`src/rtl/set_host_pkg.sv`:
```
// Shared types and constants for the set_host job dispatcher and its request FIFO.
package set_host_pkg;

    localparam int DEF_FIFO_DEPTH = 4;
    localparam int DEF_TIMEOUT    = 16;
    localparam int COORD_W        = 4;
    localparam int CNT_W          = 4;
    localparam int CENT_W         = 4 * COORD_W;
    localparam int RAD_W          = 2 * COORD_W;
    localparam int REQ_W          = CENT_W + RAD_W;
    localparam int TMO_W          = 5;
    localparam int JOBS_W         = 8;

    typedef enum logic [2:0] {
        ST_IDLE,
        ST_ISSUE,
        ST_WAIT_ACK,
        ST_WAIT_DONE,
        ST_RESP
    } state_t;

    typedef struct packed {
        logic [CENT_W-1:0] central;
        logic [RAD_W-1:0]  radius;
    } job_t;

endpackage

```
`src/rtl/set_host_fifo.sv`:
```
// Synchronous request FIFO; pointers carry an extra MSB so full and empty are distinguishable.
module set_host_fifo #(
    parameter int DEPTH = 4,
    parameter int WIDTH = 24
) (
    input  logic             clk,
    input  logic             rst,
    input  logic             i_push,
    input  logic [WIDTH-1:0] i_wdata,
    input  logic             i_pop,
    output logic [WIDTH-1:0] o_rdata,
    output logic             o_full,
    output logic             o_empty
);

    localparam int AW = $clog2(DEPTH);

    logic [AW:0]      r_wptr;
    logic [AW:0]      r_rptr;
    logic [WIDTH-1:0] r_mem [DEPTH];
    logic             w_wr;
    logic             w_rd;

    assign w_wr = i_push && !o_full;
    assign w_rd = i_pop && !o_empty;

    always_ff @(posedge clk or posedge rst) begin
        if (rst) begin
            r_wptr <= '0;
            r_rptr <= '0;
        end else begin
            if (w_wr) r_wptr <= r_wptr + 1'b1;
            if (w_rd) r_rptr <= r_rptr + 1'b1;
        end
    end

    always_ff @(posedge clk) begin
        if (w_wr) r_mem[r_wptr[AW-1:0]] <= i_wdata;
    end

    assign o_rdata = r_mem[r_rptr[AW-1:0]];
    assign o_empty = (r_wptr == r_rptr);
    assign o_full  = (r_wptr[AW] != r_rptr[AW]) && (r_wptr[AW-1:0] == r_rptr[AW-1:0]);

endmodule

```
`src/rtl/set_host.sv`:
```
// Buffers circle-pair requests and feeds them one at a time to the intersection
// counter engine, returning its count (or a timeout error) on the response port.
module set_host
    import set_host_pkg::*;
#(
    parameter int FIFO_DEPTH = DEF_FIFO_DEPTH,
    parameter int TIMEOUT    = DEF_TIMEOUT
) (
    input  logic              clk,
    input  logic              rst,
    input  logic              req_valid,
    output logic              req_ready,
    input  logic [CENT_W-1:0] req_central,
    input  logic [RAD_W-1:0]  req_radius,
    output logic              rsp_valid,
    input  logic              rsp_ready,
    output logic [CNT_W-1:0]  rsp_count,
    output logic              rsp_err,
    output logic              set_en,
    output logic [CENT_W-1:0] set_central,
    output logic [RAD_W-1:0]  set_radius,
    input  logic              set_busy,
    input  logic              set_valid,
    input  logic [CNT_W-1:0]  set_candidate,
    output logic [JOBS_W-1:0] jobs_done
);

    state_t             r_state;
    state_t             w_state_nxt;
    logic [TMO_W-1:0]   r_tmo;
    logic [CNT_W-1:0]   r_rsp_count;
    logic               r_rsp_err;
    logic [JOBS_W-1:0]  r_jobs;
    logic               r_busy_seen;

    job_t               w_wjob;
    job_t               w_head;
    logic               w_full;
    logic               w_empty;
    logic               w_push;
    logic               w_pop;
    logic               w_done;
    logic               w_tmo;
    logic               w_tmo_hit;
    logic               w_wait;
    logic               w_active;

    assign w_wjob = {req_central, req_radius};
    assign w_push = req_valid && req_ready;
    assign w_pop  = w_done || w_tmo;

    set_host_fifo #(
        .DEPTH (FIFO_DEPTH),
        .WIDTH (REQ_W)
    ) u_fifo (
        .clk     (clk),
        .rst     (rst),
        .i_push  (w_push),
        .i_wdata (w_wjob),
        .i_pop   (w_pop),
        .o_rdata (w_head),
        .o_full  (w_full),
        .o_empty (w_empty)
    );

    assign w_wait    = (r_state == ST_WAIT_ACK) || (r_state == ST_WAIT_DONE);
    assign w_active  = (r_state == ST_ISSUE) || w_wait;
    assign w_tmo_hit = (r_tmo == TMO_W'(TIMEOUT - 1));

    // Completion wins over timeout when both land on the same cycle.
    always_comb begin
        w_state_nxt = r_state;
        w_done      = 1'b0;
        w_tmo       = 1'b0;
        case (r_state)
            ST_IDLE: begin
                if (!w_empty && set_valid && !rsp_valid) w_state_nxt = ST_ISSUE;
            end
            ST_ISSUE: begin
                w_state_nxt = ST_WAIT_ACK;
            end
            ST_WAIT_ACK: begin
                if (w_tmo_hit) begin
                    w_tmo       = 1'b1;
                    w_state_nxt = ST_RESP;
                end else if (!set_valid) begin
                    w_state_nxt = ST_WAIT_DONE;
                end
            end
            ST_WAIT_DONE: begin
                if (set_valid) begin
                    w_done      = 1'b1;
                    w_state_nxt = ST_RESP;
                end else if (w_tmo_hit) begin
                    w_tmo       = 1'b1;
                    w_state_nxt = ST_RESP;
                end
            end
            ST_RESP: begin
                if (rsp_ready) w_state_nxt = ST_IDLE;
            end
            default: begin
                w_state_nxt = ST_IDLE;
            end
        endcase
    end

    always_ff @(posedge clk or posedge rst) begin
        if (rst) begin
            r_state <= ST_IDLE;
        end else begin
            r_state <= w_state_nxt;
        end
    end

    always_ff @(posedge clk or posedge rst) begin
        if (rst) begin
            r_tmo       <= '0;
            r_rsp_count <= '0;
            r_rsp_err   <= 1'b0;
            r_jobs      <= '0;
            r_busy_seen <= 1'b0;
        end else begin
            if (r_state == ST_ISSUE) begin
                r_tmo       <= '0;
                r_busy_seen <= 1'b0;
            end else if (w_wait) begin
                r_tmo       <= r_tmo + 1'b1;
                r_busy_seen <= r_busy_seen | set_busy;
            end
            if (w_done) begin
                r_rsp_count <= set_candidate;
                r_rsp_err   <= 1'b0;
                r_jobs      <= r_jobs + 1'b1;
            end else if (w_tmo) begin
                r_rsp_count <= '0;
                r_rsp_err   <= 1'b1;
            end
        end
    end

    // Operands are only presented while a job owns the engine.
    assign set_en      = (r_state == ST_ISSUE);
    assign set_central = w_active ? w_head.central : '0;
    assign set_radius  = w_active ? w_head.radius  : '0;
    assign req_ready   = !w_full;
    assign rsp_valid   = (r_state == ST_RESP);
    assign rsp_count   = r_rsp_count;
    assign rsp_err     = r_rsp_err;
    assign jobs_done   = r_jobs;

endmodule

```
`config.mk`:
```
export PLATFORM = asap7
export DESIGN_NAME = set_host
export DESIGN_NICKNAME = d
export VERILOG_FILES = /design/src/rtl/set_host_pkg.sv /design/src/rtl/set_host_fifo.sv /design/src/rtl/set_host.sv
export SDC_FILE = /design/constraint.sdc
export NUM_CORES = 1
export LEC_CHECK = 0
export BUFFER_PORTS_ARGS = -buffer_cell BUFx3_ASAP7_75t_R
export CAP_MARGIN = 0
export CORE_AREA = 1 1 18.4 18.6
export CORNER = TC
export DETAILED_ROUTE_END_ITERATION = 10
export DIE_AREA = 0 0 19.4 19.6
export GPL_TIMING_DRIVEN = 0
export MAX_ROUTING_LAYER = M5
export SLEW_MARGIN = 20
export SYNTH_ARGS = -nofsm -noshare
export SYNTH_HDL_FRONTEND = slang
export SYNTH_SLANG_ARGS = --single-unit
```
`constraint.sdc`:
```
# times in ps, capacitances in fF
create_clock -name clk -period 240 [get_ports clk]
set_input_delay 24 -clock clk [delete_from_list [all_inputs] [get_ports clk]]
set_output_delay 24 -clock clk [all_outputs]
set_load 1 [all_outputs]
```
Word level (Yosys, flattened, before mapping)
Memory sizes are Yosys's and may differ from the RTL's. Index checks and enable logic that the tools add are counted.

Flip-flop bits (word level): 27. Memory bits (writable): 96. Bits of input ports: 34. Output and inout bits: 40. Memories kept: 1.

Add/subtract/negate cells: 4. Equal/unequal tests: 12. Multiplexer cells: 22. Reductions and logical operators: 16.

Memory list: u_fifo.r_mem (depth 4, width 24, rd ports 1, clocked after Yosys merged registers in 0, wr ports 1, line set_host_fifo.sv:20) `logic [WIDTH-1:0] r_mem [DEPTH];`.

Operators with widths (number): $mux 3 (6); $mux 16 (1); $pmux 3 s5 (1); $mux 5 (2); $add 8x1->8 const B (1); $mux 1 (8); $mux 4 (2); $mux 8 (1); $add 3x1->3 const B (2); $eq 3x2->1 const B (2); $logic_and 1x1->1 (6); $ne 3x3->1 const B (2); $add 5x1->5 const B (1); $eq 5x4->1 const B (1); $reduce_and 4->1 (1); $reduce_bool 2->1 (2); $eq 3x1->1 const B (1); $eq 3x3->1 (1); $eq 3x3->1 const B (1); $logic_not 1->1 (3); $logic_not 3->1 (1); $logic_or 1x1->1 (3); $eq 2x2->1 (1); $ne 2x1->1 const B (1); other kinds (3) (3).

Logic depth before layout (Yosys ltp)
Gate-level depths: netlist of run 1.

Depth in word-level cells: 7. Mapped depth: 8. Depth with buffers taken out: 4.

By module
From an unflattened synthesis of run 1, not the netlist that was laid out.

Cells, all modules: 710. Area, all modules: 88.734 µm².

By module, submodules not included: set_host_fifo (times used 1, cells an instance 569, area an instance 70.348 µm², sequential area each 30.268 µm²); set_host (times used 1, cells an instance 141, area an instance 18.385 µm², sequential area each 7.961 µm²).

Worst setup path before layout of run 1
Ideal clock, no wire load.

Path kind: register to register. Start: register u_fifo.r_rptr[0]. End: memory u_fifo.r_mem[2][10]. Setup time: 20.0 ps. Arrival: 248.5 ps. Required time: 220.0 ps. Slack: -28.5 ps. Stages on the path, launching flop included: 9. Clock period less this slack: 268.5 ps. Path through: DFFASRHQNx1 -> BUFx6f -> XOR2x2 -> OA31x2 -> BUFx6f -> BUFx6f -> BUFx6f -> AND3x1 -> AO21x1.

Word-level cells in the longest chain between the ends: 7.

RTL lines: start: declaration (line set_host_fifo.sv:19) `logic [AW:0] r_rptr;`; start signal: assignment (line set_host_fifo.sv:33) `if (w_rd) r_rptr <= r_rptr + 1'b1;`; $eq 2x2->1 * (line set_host_fifo.sv:43) `assign o_full = (r_wptr[AW] != r_rptr[AW]) && (r_wptr[AW-1:0] == r_rptr[AW-1:0]);`; $logic_and 1x1->1 * (line set_host_fifo.sv:43); $logic_not 1->1 * (line set_host_fifo.sv:24, set_host.sv:146); $logic_and 1x1->1 (line set_host.sv:49) `assign w_push = req_valid && req_ready;`; $logic_and 1x1->1 * (line set_host_fifo.sv:24) `assign w_wr = i_push && !o_full;`; $mux 1 * (line set_host_fifo.sv:38) `if (w_wr) r_mem[r_wptr[AW-1:0]] <= i_wdata;`; $mux 1 (not written as such) * (line set_host_fifo.sv:38); end: declaration (line set_host_fifo.sv:20).

Mark *: on every way between the ends. The rest lies on a longest branch, timed or not.

Worst setup path in the final report of run 1
Start: register u_fifo.r_rptr[1]. End: output set_central[14].

Word-level cells in the longest chain between the ends: 2.

RTL lines: $mem_v2 4x24; $mux 16 (line set_host.sv:144) `assign set_central = w_active ? w_head.central : '0;`; end: declaration (line set_host.sv:20) `output logic [CENT_W-1:0] set_central,`.

No other way between the ends.

==> summary.md, run 1 <==
| Metric | Value |
|---|---|
| Status | complete, but fails checks |
| Failing checks | negative setup slack |
| FILL cells | between 1500 and 2000 |
| Hold depth | 5 |
| Worst Path Arrival | around 300 ps |
| Period utilization | 134.8% |
| WL M4 | 133 um |
| Dpl cells | 897 |
| Gr usage total | 9.047% |
| Final setup margin | -83.46 ps |
| Setup TNS | -9113 ps |
| Slew Limit Fails | 0 |
| Yosys top cell by area | DFFHQNx1 |
| Final instance area | approximately 120 um2 |
| Antenna diodes | 0 |
| RSZ-0062 raised after global routing | yes |
| Final Util | between 40 and 50% |
| Starting Density | roughly 30% |
| Root buf cell | BUFx4 |
| Final setup viols | about 140 |
| CP required | between 200 and 250 ps |
| Final Skew | around 5.2 ps |
| Leakage | 106.3 nW |
| M3 WL post-DR | approximately 1.1 mm |
| Pwr dens | 36990 mW/mm2 |
| Fmax | 3.092 GHz |
| Largest net degree at the start of global routing | 28 |
| Reg2Reg Depth | 9 |
| Post-route DRC | 0 |
| Htree depth | 4 |
| Vias per cell | ~6.5 |
| Die area | around 380 um2 |
| Slew margin rel. | between 70% and 80% |
| Crit Path Category | flip-flop to output pin |
| Area of the mapped netlist | around 90 um2 |
| Drt pass-1 iters | 4 |
| Synth cell types | 34 |
| Synth Flop Type | DFFHQNx1 |
| Die X | about 19 um |
| MaxCap Viol Count | 0 |
| Proportion of layout cells with a drive suffix above 1 | 43.61% |
| Hold Startpoint | req_radius[3] |
| Initial DRC count | 140 |
| Final Instance Count excl. Fillers | around 1100 |
| Post-DP HPWL | 1.427 mm |
| CTS tree | built |
| Worst reg2reg setup slack | -81 ps |
| Clock Latency Late Sink | 84 ps |
| Peak VDD IR | 9.143 mV |
| Synth top area share | 31.24% |
| Critical path launch point type | flip-flop |
| Total gr overflow | 0 |
| Vias in the first global route | roughly 6300 |
| Port bufs | a little over 70 |
| Pre-CTS setup slack | -50.02 ps |
| Placeable Area | ~300 um2 |
| CTS buffer count | 17 |
| Worst-path clk slew | about 14 ps |
| M2 WL | roughly 940 um |
| Worst-Margin Slew | about 70 ps |
| FF-to-FF End | u_fifo.r_mem[3][9] |
| CP Capture Type | output pin |
| Placed Area | between 100 and 150 um2 |
| Seq/Total Area, Yosys | a little over two fifths |
| Hold_ws | about 1.8 ps |
| Total power draw | ~4.5 mW |
| Drt total wl | approximately 2.2 mm |
| Synth top area cells | DFFHQNx1, DFFASRHQNx1, NAND2x1 |
| Via Count | slightly below 7000 |
| I/O Pins | 74 |
| List of most frequent post-synthesis cells | NAND2x1, INVx1, DFFHQNx1, AND3x1, AO21x1 |
| Clk sinks | approximately 120 |
| Die height | 19.60 um |
| Post-route ant nets | 0 |
| Worst R2R Start | u_fifo.r_rptr[1] |
| Syn Inst Count | 671 |
| Fin crit period | around 320 ps |
| Post-Syn Area per Cell | 0.1335 um2 |
| FP Rows | 64 |
| Flops & latches, synth | around 120 |
| Nets | between 900 and 1000 |
| First-pass GRT wire length | roughly 3.3 mm |
| Max FO, Critical Path | 10 |
| Area Growth Syn to Fin | 34.63% |
| Hold Vio Cnt, Final | 0 |
| Hold/Removal Path Class | input pin to flip-flop |
| Clock Tree Buf Depth | 2 |
| Wire per inst | roughly 2.1 um |
| Final Wtd Congestion | roughly 0.57 |
| Most common cell in the netlist | NAND2x1 |
| Synth async-reset ratio | between 20% and 30% |
| Sink of the worst hold path | u_fifo.r_mem[1][3] |
| YS warnings | 1 |
registers in the layout, indices dropped and copies added (netlist names):
signal         count
jobs_done          8
r_state            3
r_tmo              5
rsp_count          4
rsp_err            1
u_fifo.r_mem      96
u_fifo.r_rptr      3
u_fifo.r_wptr      3
cells in the final DEF (no fill, tap or decap), types with 3 or more instances in the layout:
cell type	n
OR3x1	5
DFFASRHQNx1	27
OAI22x1	47
OA21x2	27
AO21x1	52
BUFx24	3
NAND2x2	4
TIEHIx1	27
BUFx10	19
NOR2x1	6
BUFx12f	11
BUFx3	99
INVx3	3
XNOR2x2	12
BUFx2	108
DFFHQNx1	96
OA211x2	49
OR2x2	5
XOR2x2	5
AO22x2	3
OR4x1	5
BUFx4f	6
OAI21x1	4
NAND2x1	97
AND3x1	51
BUFx6f	33
AND4x1	3
INVx1	94
AND2x2	4
worst max-delay path, stage by stage (launching register included):
cell         delay [ps]
DFFASRHQNx1          66
BUFx6f               29
BUFx12f              21
BUFx6f               22
OA211x2              32
OA21x2               26
BUFx3                18
worst max path at each step:
stage                startpoint                to  slack (ps)  cells past startpoint
6_report       u_fifo.r_rptr[1]   set_central[14]         -83                      6
5_1_grt        u_fifo.r_rptr[1]   set_central[14]         -93                      6
4_1_cts        u_fifo.r_rptr[1]   set_central[14]         -83                      6
3_5_place_dp         r_state[0]   set_central[14]         -50                      5
3_3_place_gp         r_state[0]   set_central[14]         -51                      5
2_1_floorplan  u_fifo.r_rptr[0]  u_fifo.r_wptr[2]         -27                      7
logic make-up after synthesis:
family	after synthesis	synth area share, %
AOI/OAI and AO/OA	189	24.34
xor gates and xnor gates	19	3.434
buffers and inverters	149	10.56
DFF	123	42.67
other	1	0.04882
and+or+nand+nor	190	18.94
per-layer routing:
| layer | global-route usage [%] | vias to the layer above | part of all wire [%] |
|---|---|---|---|
| M2 | 16.63 | 3821 | 43 |
| M6 | - | 0 | 0 |
| M7 | - | - | 0 |
| M5 | 1.616 | 0 | 2.5 |
| M1 | - | 2718 | - |
| M4 | 1.461 | 60 | 6.0 |
| M3 | 14.00 | 320 | 49 |
power breakdown:
part	leakage [nW]	internal [mW]	switching, mW
Clock	9.08	0.506	0.264
Combinational	70.6	1.27	1.09
Sequential	26.6	1.14	0.197
area by class of cell:
class / instances / area (um2) / share of cell area (%)
Tap cell: 128 / 3.732 / 3.094
Multi-Input combinational cell: 398 / 42.40 / 35.15
Timing Repair Buffer: 203 / 17.13 / 14.20
Tie cell: 27 / 1.181 / 0.9791
Buffer: 50 / 7.407 / 6.140
Clock buffer: 28 / 5.788 / 4.799
Clock inverter: 4 / 0.3645 / 0.3022
Inverter: 98 / 4.389 / 3.638
Sequential cell: 123 / 38.23 / 31.69
what timing repair did:
action | in CTS | in global routing
setup buffers | 21 | 9
hold buffers | 90 | 5
resized for setup | 72 | 24
pin swaps | 12 | 9
endpoints found under the setup margin | 139 | 144
cloned | 3 | 3
hold endpoints to repair | 103 | 18
Note: power is estimated with default switching activity, not from simulation.
==> run 2, diff against run 1 <==
- CORE_AREA: 1 1 18.4 18.6 -> 1 1 18.3 18.5
- DIE_AREA: 0 0 19.4 19.6 -> 0 0 19.3 19.5
- SLEW_MARGIN: 20 -> unset
- SYNTH_HIERARCHICAL: unset -> 1
- SYNTH_MINIMUM_KEEP_SIZE: unset -> 0
==> run 2 against run 1 <==
Compared with the run above:
- the flow still finishes with violations (negative setup slack)
- cell count rose by 2.5%
- register-to-register slack got worse by 26 ps
- critical path type is now flip-flop to flip-flop
- via count rose by 0.68%
- sequential power fell by 4%
- sequential share of layout area rose by 0.75 points
- highest routed layer unchanged
- clock-buffer cell count fell by 8
- synthesized area fell by 0.96%
==> summary.md, run 2 <==
| Metric | Value |
|---|---|
| Launch point of the worst path | u_fifo/r_rptr[1] |
| Post-Syn Area per Cell | 0.1250 um2 |
| Vias in the first global route | 6271 |
| Design internal power | between 2 and 3 mW |
| Die X | around 19 um |
| Crit Path Category | flip-flop to flip-flop |
| Worst reg2reg setup slack | -106 ps |
| Synth top area share | 31.55% |
| Worst-Margin Slew | 178.6 ps |
| Worst Path Arrival | about 420 ps |
| Sink of the worst hold path | u_fifo/r_mem[0][0] |
| Starting Density | roughly 30% |
| Largest net degree at the start of global routing | 22 |
| Flip-flop count of the largest register after layout | 96 |
| Synth async-reset ratio | between 20% and 30% |
| Multi-input gate area | 41.99 um2 |
| Peak VDD IR | 11.16 mV |
| Clock Latency Late Sink | about 84 ps |
| Hold Vio Cnt, Final | 0 |
| Slew margin rel. | 44.20% |
| Drt total wl | 2.244 mm |
| Final Util | 39.58% |
| Switching share of power | ~36% |
| Status | complete, but fails checks |
| FF-to-FF End | u_fifo/r_mem[2][14] |
| CP required | between 300 and 400 ps |
| Worst-path clk slew | between 15 and 20 ps |
| Sequential cell area | ~38 um2 |
| Placeable Area | 297.7 um2 |
| Clock power frac | 15.4% |
| Flops & latches, synth | 123 |
| Worst R2R Start | u_fifo/r_rptr[1] |
| Reg2Reg Depth | 10 |
| Failing checks | negative setup slack |
| Htree depth | 4 |
| Hold depth | 4 |
| Most common cell in the netlist | AND3x1 |
| Hold_ws | roughly 3.2 ps |
| MaxCap Viol Count | 0 |
| Sw Pwr | 1.582 mW |
| Final setup margin | -106.2 ps |
| Slew Limit Fails | 0 |
| Nets | ~980 |
| Hold Startpoint | req_radius[0] |
| List of most frequent post-synthesis cells | AND3x1, INVx1, DFFHQNx1, AO21x1, NAND2x1 |
| Synth cell types | 34 |
| CTS tree | built |
| FP Rows | 64 |
| Synth Flop Type | DFFHQNx1 |
| CTS buffer count | 17 |
| Clk sinks | 123 |
| I/O Pins | 74 |
| Fmax | around 2.9 GHz |
| Period utilization | 144.3% |
| CP Capture Type | flip-flop |
| Commonest non-fill, non-tap cell in the layout | BUFx3 |
| Final Wtd Congestion | between 0.5 and 0.6 |
| YS warnings | 33 |
| Reg power frac | approximately 29% |
| Wire per inst | 2.068 um |
| Die height | ~20 um |
| Final instance area | between 100 and 150 um2 |
| Initial DRC count | ~140 |
| Area of the mapped netlist | approximately 89 um2 |
| First-pass GRT wire length | approximately 3.3 mm |
| Gate power share | ~56% |
| Total gr overflow | 0 |
| Yosys top cell by area | DFFHQNx1 |
| Area Growth Syn to Fin | 32.78% |
| Placed Area | just over 100 um2 |
| Die area | 376.4 um2 |
| Critical path launch point type | flip-flop |
| Port bufs | a little over 70 |
| Clock Tree Buf Depth | 2 |
| Hold/Removal Path Class | input pin to flip-flop |
| Seq/Total Area, Yosys | 43.08% |
| Gr usage total | around a tenth |
| Final setup viols | 139 |
| Post-DP HPWL | ~1.5 mm |
| Drt pass-1 iters | 3 |
| Root buf cell | BUFx4 |
| Proportion of layout cells with a drive suffix above 1 | roughly 43% |
| Via Count | around 7000 |
| Post-route DRC | 0 |
| RSZ-0062 raised after global routing | yes |
| Syn Inst Count | between 700 and 800 |
| Synth top area cells | DFFHQNx1, DFFASRHQNx1, AND3x1 |
| Antenna diodes | 0 |
| Total power draw | between 4 and 5 mW |
| Max FO, Critical Path | 10 |
| Post-route ant nets | 0 |
| Vias per cell | around 6.4 |
| FILL cells | 1550 |
| Final Skew | between 4 and 5 ps |
| Pwr dens | ~37000 mW/mm2 |
| Leakage | roughly 110 nW |
| Setup TNS | -12434 ps |
| Most frequent cells in the layout | BUFx3, AND3x1, BUFx2, INVx1, DFFHQNx1 |
| Fin crit period | about 350 ps |
## run 2: how the worst max path moves through the flow
stage,to,depth (start not counted)
CTS,u_fifo/r_mem[0][18],11
global route,u_fifo/r_mem[0][2],11
detailed placement,u_fifo/r_mem[1][10],10
finish,u_fifo/r_mem[2][14],10
global placement,u_fifo/r_mem[1][16],9
floorplan,u_fifo/r_mem[0][0],10
## run 2: layer usage
| metal | GRT usage (%) | part of all wire (%) | wire, um | vias to the layer above |
|---|---|---|---|---|
| M3 | 13.92 | 48 | 1078 | 339 |
| M7 | - | 0 | 0 | - |
| M1 | - | - | - | 2776 |
| M4 | 2.129 | 7.3 | 163 | 46 |
| M6 | - | 0 | 0 | 0 |
| M5 | 1.369 | 1.5 | 34 | 0 |
| M2 | 17.46 | 43 | 968 | 3805 |
## run 2: critical path: stages (launching register included)
cell and delay [ps]:
DFFASRHQNx1 61, BUFx6f 30, XOR2x1 30, OR3x2 38
INVx2 11, INVx2 9, AND2x4 22, OA31x2 45
NAND2x2 32, BUFx6f 28, AO21x1 21
## run 2: layout make-up
type,instances,share of cell area [%]
Buffer,51,5.692
Clock buffer,20,3.428
Clock inverter,12,1.386
Inverter,106,4.108
Multi-Input combinational cell,428,35.64
Sequential cell,123,32.45
Tap cell,128,3.168
Tie cell,27,1.002
Timing Repair Buffer,190,13.13
## run 2: power by group through the flow
stage | Combinational (mW) | Sequential [mW] | Clock (mW)
global placement | 2.21 | 1.31 | 0
CTS | 2.36 | 1.28 | 0.680
finish | 2.44 | 1.28 | 0.675
floorplan | 1.74 | 1.29 | 0
global route | 2.55 | 1.29 | 0.704
detailed placement | 2.21 | 1.31 | 0
## run 2: cell families (layout without fill, tap and decap cells)
logic type | after synthesis | in the layout | share of synthesized area [%]
simple gates | 221 | 221 | 22.41
compound gates | 190 | 190 | 21.23
buf+inv | 157 | 379 | 10.02
flops | 123 | 123 | 43.08
xor+xnor | 17 | 17 | 3.155
other cells | 2 | 27 | 0.09859
## run 2: repair_timing
item,CTS,global route
endpoints found under the setup margin,139,140
pin swaps,11,9
gates cloned,0,1
hold buffers,81,8
setup buffers,8,20
gates resized for setup,48,15
endpoints found under the hold margin,133,8
## run 2: stage by stage
stage                     instances  setup WS [ps]
after CTS                      1056         -103.2
final                          1085         -106.2
after detailed placement        935         -131.6
after global routing           1085         -115.4
after floorplan                 735         -96.31
after global placement          935         -128.6
